<file path="src/rtl/dct_quant_zigzag.sv">
// -----------------------------------------------------------------------------
// dct_quant_zigzag
//
// Purpose:
//   Sits downstream of the 2-D DCT. Accepts 12-bit signed DCT coefficients in
//   raster order (one per enabled cycle, 64 per 8x8 block), stores each block
//   in one half of a 2x64 ping-pong buffer, then reads it back in JPEG zigzag
//   order. Each coefficient is quantized by the JPEG luminance table through a
//   reciprocal multiply with round-half-away-from-zero. Input and output run
//   concurrently at one sample per cycle.
//
// Ports:
//   clk        rising-edge clock
//   rst        asynchronous, active-high reset
//   enb        data_in valid; the sample is accepted at the rising edge
//   data_in    DCT coefficient, raster order (row-major, u fastest)
//   data_out   quantized coefficient, zigzag order
//   out_valid  data_out valid
//   blk_start  high with out_valid on zigzag index 0 (DC) of each block
//
// Optional build macro QTABLE_LOAD_EN:
//   When defined, adds qt_we / qt_addr (raster index) / qt_data (reciprocal)
//   and turns the reciprocal table into a register file reset to the default
//   luminance reciprocals. A write is seen by any read issued on or after the
//   edge following qt_we. When undefined the table is a constant ROM.
//
// Timing (continuous enb): the edge accepting raster sample 63 hands the bank
// to the read side; output i is registered 2+i edges later, so sample 0 to
// output 0 is 65 edges.
// -----------------------------------------------------------------------------
module dct_quant_zigzag #(
    parameter int DIN_W   = 12,
    parameter int DOUT_W  = 12,
    parameter int RECIP_W = 16
) (
    input  logic                     clk,
    input  logic                     rst,
    input  logic                     enb,
    input  logic signed [DIN_W-1:0]  data_in,
`ifdef QTABLE_LOAD_EN
    input  logic                     qt_we,
    input  logic [5:0]               qt_addr,
    input  logic [RECIP_W:0]         qt_data,
`endif
    output logic signed [DOUT_W-1:0] data_out,
    output logic                     out_valid,
    output logic                     blk_start
);

    // -------------------------------------------------------------------------
    // Constant tables
    // -------------------------------------------------------------------------

    // ITU-T T.81 Annex K luminance quantization table, raster order.
    localparam int Q_LUM [64] = '{
        16,  11,  10,  16,  24,  40,  51,  61,
        12,  12,  14,  19,  26,  58,  60,  55,
        14,  13,  16,  24,  40,  57,  69,  56,
        14,  17,  22,  29,  51,  87,  80,  62,
        18,  22,  37,  56,  68, 109, 103,  77,
        24,  35,  55,  64,  81, 104, 113,  92,
        49,  64,  78,  87, 103, 121, 120, 101,
        72,  92,  95,  98, 112, 100, 103,  99
    };

    // Reciprocals need RECIP_W+1 bits so that Q=1 (2^RECIP_W) is representable.
    typedef logic [63:0][RECIP_W:0] recip_tab_t;
    typedef logic [63:0][5:0]       zz_tab_t;

    // recip[k] = round(2^RECIP_W / Q[k]), evaluated at elaboration time.
    function automatic recip_tab_t gen_recip_tab();
        recip_tab_t t;
        longint     q;
        t = '0;
        for (int k = 0; k < 64; k++) begin
            q = longint'(Q_LUM[k[5:0]]);
            t[k[5:0]] = (RECIP_W+1)'(((longint'(1) << RECIP_W) + q / 2) / q);
        end
        return t;
    endfunction

    // Zigzag scan: walk the 15 anti-diagonals s = row + col. Odd diagonals are
    // traversed with the row rising, even diagonals with the row falling.
    function automatic zz_tab_t gen_zz_tab();
        zz_tab_t t;
        int      n;
        int      lo;
        int      hi;
        int      r;
        t = '0;
        n = 0;
        for (int s = 0; s < 15; s++) begin
            lo = (s > 7) ? s - 7 : 0;
            hi = (s < 7) ? s : 7;
            for (int j = 0; j <= hi - lo; j++) begin
                r = (s % 2 == 1) ? lo + j : hi - j;
                t[n[5:0]] = 6'(r * 8 + (s - r));
                n++;
            end
        end
        return t;
    endfunction

    localparam recip_tab_t RECIP_DEF = gen_recip_tab();
    localparam zz_tab_t    ZZ_TAB    = gen_zz_tab();

    // Datapath widths: unsigned product, rounded magnitude, signed result wide
    // enough for both the negated magnitude and the saturation bounds.
    localparam int PW = DIN_W + RECIP_W + 1;
    localparam int WW = (DIN_W + 2 > DOUT_W) ? DIN_W + 2 : DOUT_W;

    localparam logic [PW-1:0]        RND    = PW'(1) << (RECIP_W - 1);
    localparam logic signed [WW-1:0] SAT_HI = WW'((longint'(1) <<< (DOUT_W - 1)) - longint'(1));
    localparam logic signed [WW-1:0] SAT_LO = ~SAT_HI;

    // -------------------------------------------------------------------------
    // Reciprocal table source
    // -------------------------------------------------------------------------
    recip_tab_t w_recip_tab;

`ifdef QTABLE_LOAD_EN
    recip_tab_t r_recip_tab;

    always_ff @(posedge clk or posedge rst) begin
        if (rst) begin
            r_recip_tab <= RECIP_DEF;
        end else if (qt_we) begin
            r_recip_tab[qt_addr] <= qt_data;
        end
    end

    assign w_recip_tab = r_recip_tab;
`else
    assign w_recip_tab = RECIP_DEF;
`endif

    // -------------------------------------------------------------------------
    // Write side
    // -------------------------------------------------------------------------
    logic [5:0] r_wr_idx;
    logic       r_wr_bank;
    logic       w_handoff;

    // The edge writing raster index 63 completes a bank and starts its readout.
    assign w_handoff = enb && (r_wr_idx == 6'd63);

    // NOTE: sequential state uses non-blocking (<=) so every flop samples the
    // pre-edge value of its neighbours regardless of statement order.
    always_ff @(posedge clk or posedge rst) begin
        if (rst) begin
            r_wr_idx  <= '0;
            r_wr_bank <= 1'b0;
        end else if (enb) begin
            r_wr_idx <= r_wr_idx + 6'd1;
            if (r_wr_idx == 6'd63) begin
                r_wr_bank <= ~r_wr_bank;
            end
        end
    end

    // -------------------------------------------------------------------------
    // Read-side sequencer
    // -------------------------------------------------------------------------
    typedef enum logic {
        RD_IDLE = 1'b0,
        RD_RUN  = 1'b1
    } rd_state_e;

    rd_state_e r_rd_state;
    rd_state_e w_rd_state_nxt;
    logic [5:0] r_rd_idx;
    logic [5:0] w_rd_idx_nxt;
    logic       r_rd_bank;
    logic       w_rd_bank_nxt;

    always_ff @(posedge clk or posedge rst) begin
        if (rst) begin
            r_rd_state <= RD_IDLE;
            r_rd_idx   <= '0;
            r_rd_bank  <= 1'b0;
        end else begin
            r_rd_state <= w_rd_state_nxt;
            r_rd_idx   <= w_rd_idx_nxt;
            r_rd_bank  <= w_rd_bank_nxt;
        end
    end

    // NOTE: every output of this block gets a default first; a path that left
    // one unassigned would infer a latch.
    always_comb begin
        w_rd_state_nxt = r_rd_state;
        w_rd_idx_nxt   = r_rd_idx;
        w_rd_bank_nxt  = r_rd_bank;
        if (w_handoff) begin
            // Takes priority: when it coincides with issuing index 63 of the
            // other bank, the new bank starts on the next cycle without a gap.
            w_rd_state_nxt = RD_RUN;
            w_rd_idx_nxt   = 6'd0;
            w_rd_bank_nxt  = r_wr_bank;
        end else if (r_rd_state == RD_RUN) begin
            w_rd_idx_nxt = r_rd_idx + 6'd1;
            if (r_rd_idx == 6'd63) begin
                w_rd_state_nxt = RD_IDLE;
            end
        end
    end

    // Zigzag position -> raster address, shared by RAM and reciprocal lookup.
    logic [5:0] w_rd_addr;
    assign w_rd_addr = ZZ_TAB[r_rd_idx];

    // -------------------------------------------------------------------------
    // Ping-pong buffer and stage 1 (RAM read + reciprocal fetch)
    // -------------------------------------------------------------------------
    logic signed [DIN_W-1:0] r_mem [0:127];
    logic signed [DIN_W-1:0] r_s1_data;
    logic [RECIP_W:0]        r_s1_recip;
    logic                    r_s1_valid;
    logic                    r_s1_first;

    // NOTE: the buffer and its read register carry no reset so they map onto
    // block RAM; their contents are qualified by r_s1_valid instead.
    always_ff @(posedge clk) begin
        if (enb) begin
            r_mem[{r_wr_bank, r_wr_idx}] <= data_in;
        end
        r_s1_data  <= r_mem[{r_rd_bank, w_rd_addr}];
        r_s1_recip <= w_recip_tab[w_rd_addr];
    end

    // -------------------------------------------------------------------------
    // Quantizer: m = (|c| * r + 2^(RECIP_W-1)) >> RECIP_W, then re-apply sign.
    // Applying the sign after rounding the magnitude gives round-half-away.
    // -------------------------------------------------------------------------
    logic [DIN_W-1:0]        w_abs;
    logic [PW-1:0]           w_prod;
    logic [DIN_W:0]          w_mag;
    logic signed [WW-1:0]    w_mag_ext;
    logic signed [WW-1:0]    w_val;
    logic signed [DOUT_W-1:0] w_q;

    always_comb begin
        // -2^(DIN_W-1) negates to itself, whose unsigned reading is the
        // correct magnitude, so DIN_W bits suffice.
        w_abs     = r_s1_data[DIN_W-1] ? $unsigned(-r_s1_data) : $unsigned(r_s1_data);
        w_prod    = PW'(w_abs) * PW'(r_s1_recip);
        w_mag     = (DIN_W+1)'((w_prod + RND) >> RECIP_W);
        w_mag_ext = $signed(WW'(w_mag));
        w_val     = r_s1_data[DIN_W-1] ? -w_mag_ext : w_mag_ext;

        w_q = DOUT_W'(w_val);
        if (w_val > SAT_HI) begin
            w_q = SAT_HI[DOUT_W-1:0];
        end else if (w_val < SAT_LO) begin
            w_q = SAT_LO[DOUT_W-1:0];
        end
    end

    // -------------------------------------------------------------------------
    // Stage 1 control and stage 2 output register
    // -------------------------------------------------------------------------
    always_ff @(posedge clk or posedge rst) begin
        if (rst) begin
            r_s1_valid <= 1'b0;
            r_s1_first <= 1'b0;
            data_out   <= '0;
            out_valid  <= 1'b0;
            blk_start  <= 1'b0;
        end else begin
            r_s1_valid <= (r_rd_state == RD_RUN);
            r_s1_first <= (r_rd_state == RD_RUN) && (r_rd_idx == 6'd0);
            out_valid  <= r_s1_valid;
            blk_start  <= r_s1_first;
            if (r_s1_valid) begin
                data_out <= w_q;
            end
        end
    end

endmodule

</file>
<file path="config.mk">
export PLATFORM = ihp-sg13g2
export DESIGN_NAME = dct_quant_zigzag
export DESIGN_NICKNAME = d
export VERILOG_FILES = /design/src/rtl/dct_quant_zigzag.sv
export SDC_FILE = /design/constraint.sdc
export NUM_CORES = 2
export LEC_CHECK = 0
export ABC_AREA = 1
export BUFFER_PORTS_ARGS = -buffer_cell sg13g2_buf_1
export CORE_ASPECT_RATIO = 0.5
export CORE_MARGIN = 17
export CORE_UTILIZATION = 50
export DETAILED_ROUTE_END_ITERATION = 10
export PLACE_DENSITY = 0.66
export SETUP_SLACK_MARGIN = 0.1
export SYNTH_ARGS = -nofsm -noshare
export SYNTH_HDL_FRONTEND = slang
export SYNTH_SLANG_ARGS = --single-unit
</file>
<file path="constraint.sdc">
create_clock -name clk -period 5.6 [get_ports clk]
set_input_delay 0.56 -clock clk [delete_from_list [all_inputs] [get_ports clk]]
set_output_delay 0.56 -clock clk [all_outputs]
set_load 0.01 [all_outputs]
</file>
==> key figures <==
Synth
  – Gate Count Post-Synth: 8,982
  – Post-synthesis register bit count: 1,590
  – Seq/Total Area, Yosys: between 50% and 60%
  – Post-Syn Area: about 140,000 um^2
  – Synth warn: 1
  – Avg Inst Size Synth: between 15 and 20 um^2
  – Post-synth cell types: 36

Placed design
  – Placed cell area: roughly 150,000 um^2
  – Routability Congestion: roughly 0.5
  – Cell count after placement: 10,730
  – Pre-CTS setup slack: between 1 and 1.5 ns
  – Dpl hpwl: ~260 mm
  – # port buffers: 28

Setup path
  – Startpoint Class: flip-flop
  – CP Class: reg2reg
  – Crit path capture type: flip-flop
  – Worst path slowest cell: nand4_1
  – Most frequent CP cell: nand2_2
  – Worst path max stage delay: 0.43 ns
  – Critical path required time: between 5 and 6 ns
  – Crit path arrival time: 4.83 ns
  – Largest fanout on the critical path: 8

Global route
  – First-pass GRT wire length: 493.7 mm
  – All-Layer GR Usage: about an eighth
  – GRT overflow: 0
  – Vias in the first global route: approximately 67,000
  – Largest net degree at the start of global routing: 9
  – Antenna violations before repair: 0

Floorplan
  – I/O pin count: 29
  – N_taps: 0
  – Chip width: ~790 um
  – Die Area: roughly 320,000 um^2
  – Core area: between 200,000 and 300,000 um^2
  – Die H: just over 400 um
  – FP Rows: 98
  – Initial Utilization: between 50% and 60%

STA
  – RSZ-0062 raised after global routing: no
  – Final cycle utilization of the critical path: between 80 and 90%
  – Slew Limit Fails: 0
  – Fin Setup TNS: 0 ns
  – Hold Fails Final Rpt: 0
  – Minimum clock period: between 4 and 5 ns
  – Max transition margin: 44.38%
  – Pins over their fanout limit: 0
  – PnR worst setup slack: around 1.1 ns
  – Worst clock skew: 0.01512 ns
  – Final setup vio count: 0
  – FMAX: 0.2201 GHz
  – Worst-Margin Slew: 1.395 ns

Layout
  – Non-filler instance count after layout: ~11,000
  – N_diodes: 0
  – Final Cell Area: around 170,000 um^2
  – Layout area overhead: 17.30%
  – Most common cell after layout, fill and taps aside: nand2_1
  – Register area: a little under 80,000 um^2
  – # nets final: 10,980
  – Proportion of layout cells with a drive suffix above 1: under 10%
  – Multi-input combinational cell area: between 50,000 and 60,000 um^2
  – Most frequent cells in the layout: nand2_1, o21ai_1, dfrbpq_1, tiehi, buf_1
  – # fillers: 14,700

Clock network
  – CTS tree: built
  – Root Buffer: buf_16
  – Total setup buffers inserted after CTS: 0
  – Clock slew at reported path FFs: ~0.030 ns
  – H-tree Lvls: 5
  – Num CTS Buffers: 240
  – CTS Hold Buffers Added: 0
  – # resized after CTS: 0
  – Clock sinks: 1,590
  – Deepest clock path buffer count: 4
  – Skew-Pair Late Insertion Delay: about 0.41 ns

Drt
  – TritonRoute pass-1 iters: 7
  – Number of routed nets with antenna violations: 0
  – Drt drc: 0
  – Vias/cell: 6.135
  – DR iter-0 viols: about 4,200
  – Metal4 routed WL: 12.36 mm
  – WL Metal2: 154.6 mm
  – Via count: around 67,000
  – Final wirelength: 333.7 mm
  – Metal3 wire length: ~160 mm
  – Routed length per instance: a little over 30 um

Min path
  – Worst min path class: reg2reg

Flow run
  – Max Cap Viol: 0

Outcome
  – Status: finished clean
kinds of logic (layout without fill, tap and decap cells):
family,count (synthesis),after routing,share of synthesized area [%]
buffers and inverters,1188,1633,5.962
other,1,1561,0.005143
multiplexers,1,1,0.01286
XOR/XNOR,172,172,1.769
AO/OA/AOI/OAI,2714,2714,18.70
AND/OR/NAND/NOR,3316,3316,18.35
flip-flops,1590,1590,55.20
through the flow:
step,hold WS (ns),utilization [%]
final,0.1920,59.53
after global placement,0.1955,55.27
after floorplan,0.1836,-
after global routing,0.1972,59.53
after CTS,0.1867,59.53
after detailed placement,0.1878,55.27
registers in the layout (all words and copies together), names as in the netlist:
| name | count |
|---|---|
| blk_start | 1 |
| r_rd_idx | 6 |
| r_s1_data | 12 |
| r_s1_first | 1 |
| r_mem | 1536 |
| r_rd_state | 1 |
| r_s1_valid | 1 |
| r_s1_recip | 13 |
| data_out | 10 |
| out_valid | 1 |
| r_wr_idx | 6 |
| r_wr_bank | 1 |
| r_rd_bank | 1 |
Yosys cell counts (all sizes together):
library cell / count / area share (%)
a21o: 58 / 0.52
a21oi: 305 / 2.0
a221oi: 42 / 0.43
a22oi: 700 / 5.4
and2: 22 / 0.14
and3: 4 / 0.036
and4: 1 / 0.010
buf: 924 / 4.9
dfrbpq: 1590 / 55
inv: 264 / 1.0
mux2: 1 / 0.013
nand2: 2349 / 12
nand2b: 33 / 0.22
nand3: 469 / 3.0
nand3b: 8 / 0.072
nand4: 45 / 0.35
nor2: 258 / 1.4
nor2b: 40 / 0.26
nor3: 71 / 0.48
nor4: 15 / 0.12
o21ai: 1609 / 10
or2: 1 / 0.0064
tiehi: 1 / 0.0051
xnor2: 102 / 1.0
xor2: 70 / 0.72
layer usage:
| metal | vias to the layer above | track usage, % | part of all wire, % |
|---|---|---|---|
| Metal5 | - | 0.3047 | 0.69 |
| Metal4 | 52 | 0.1389 | 3.7 |
| Metal3 | 1881 | 23.31 | 49 |
| Metal2 | 31270 | 28.28 | 46 |
| Metal1 | 34200 | - | - |
critical path, delay by kind of cell (launching register included):
family | cells | cell delay, ns
and+or+nand+nor | 32 | 3.51
DFF | 1 | 0.31
buffers and inverters | 3 | 0.18
AOI/OAI and AO/OA | 3 | 0.41
cell type report:
cell class,instances,area share (%)
sequential,1590,47.05
timing repair buffer,1107,4.957
clock inverter,1,0.004384
inverter,264,0.8822
tie,1561,6.843
multi-input combinational,6203,33.11
clock buffer,261,7.151
path summary, 6_finish.rpt:
path	slack, ns	cells after the start	startpoint	end
worst min register to register	0.19	0	r_s1_first	blk_start
worst max register to register	1.06	38	r_s1_data[0]	data_out[8]
worst max-delay path	1.06	38	r_s1_data[0]	data_out[8]
max in group asynchronous	4.48	3	rst	r_wr_idx[4]
min in group asynchronous	0.74	2	rst	data_out[7]
worst min-delay path	0.19	0	r_s1_first	blk_start
Power is not shown: default switching activity piles up to over one toggle a cycle in this logic, so the estimate is an artifact.
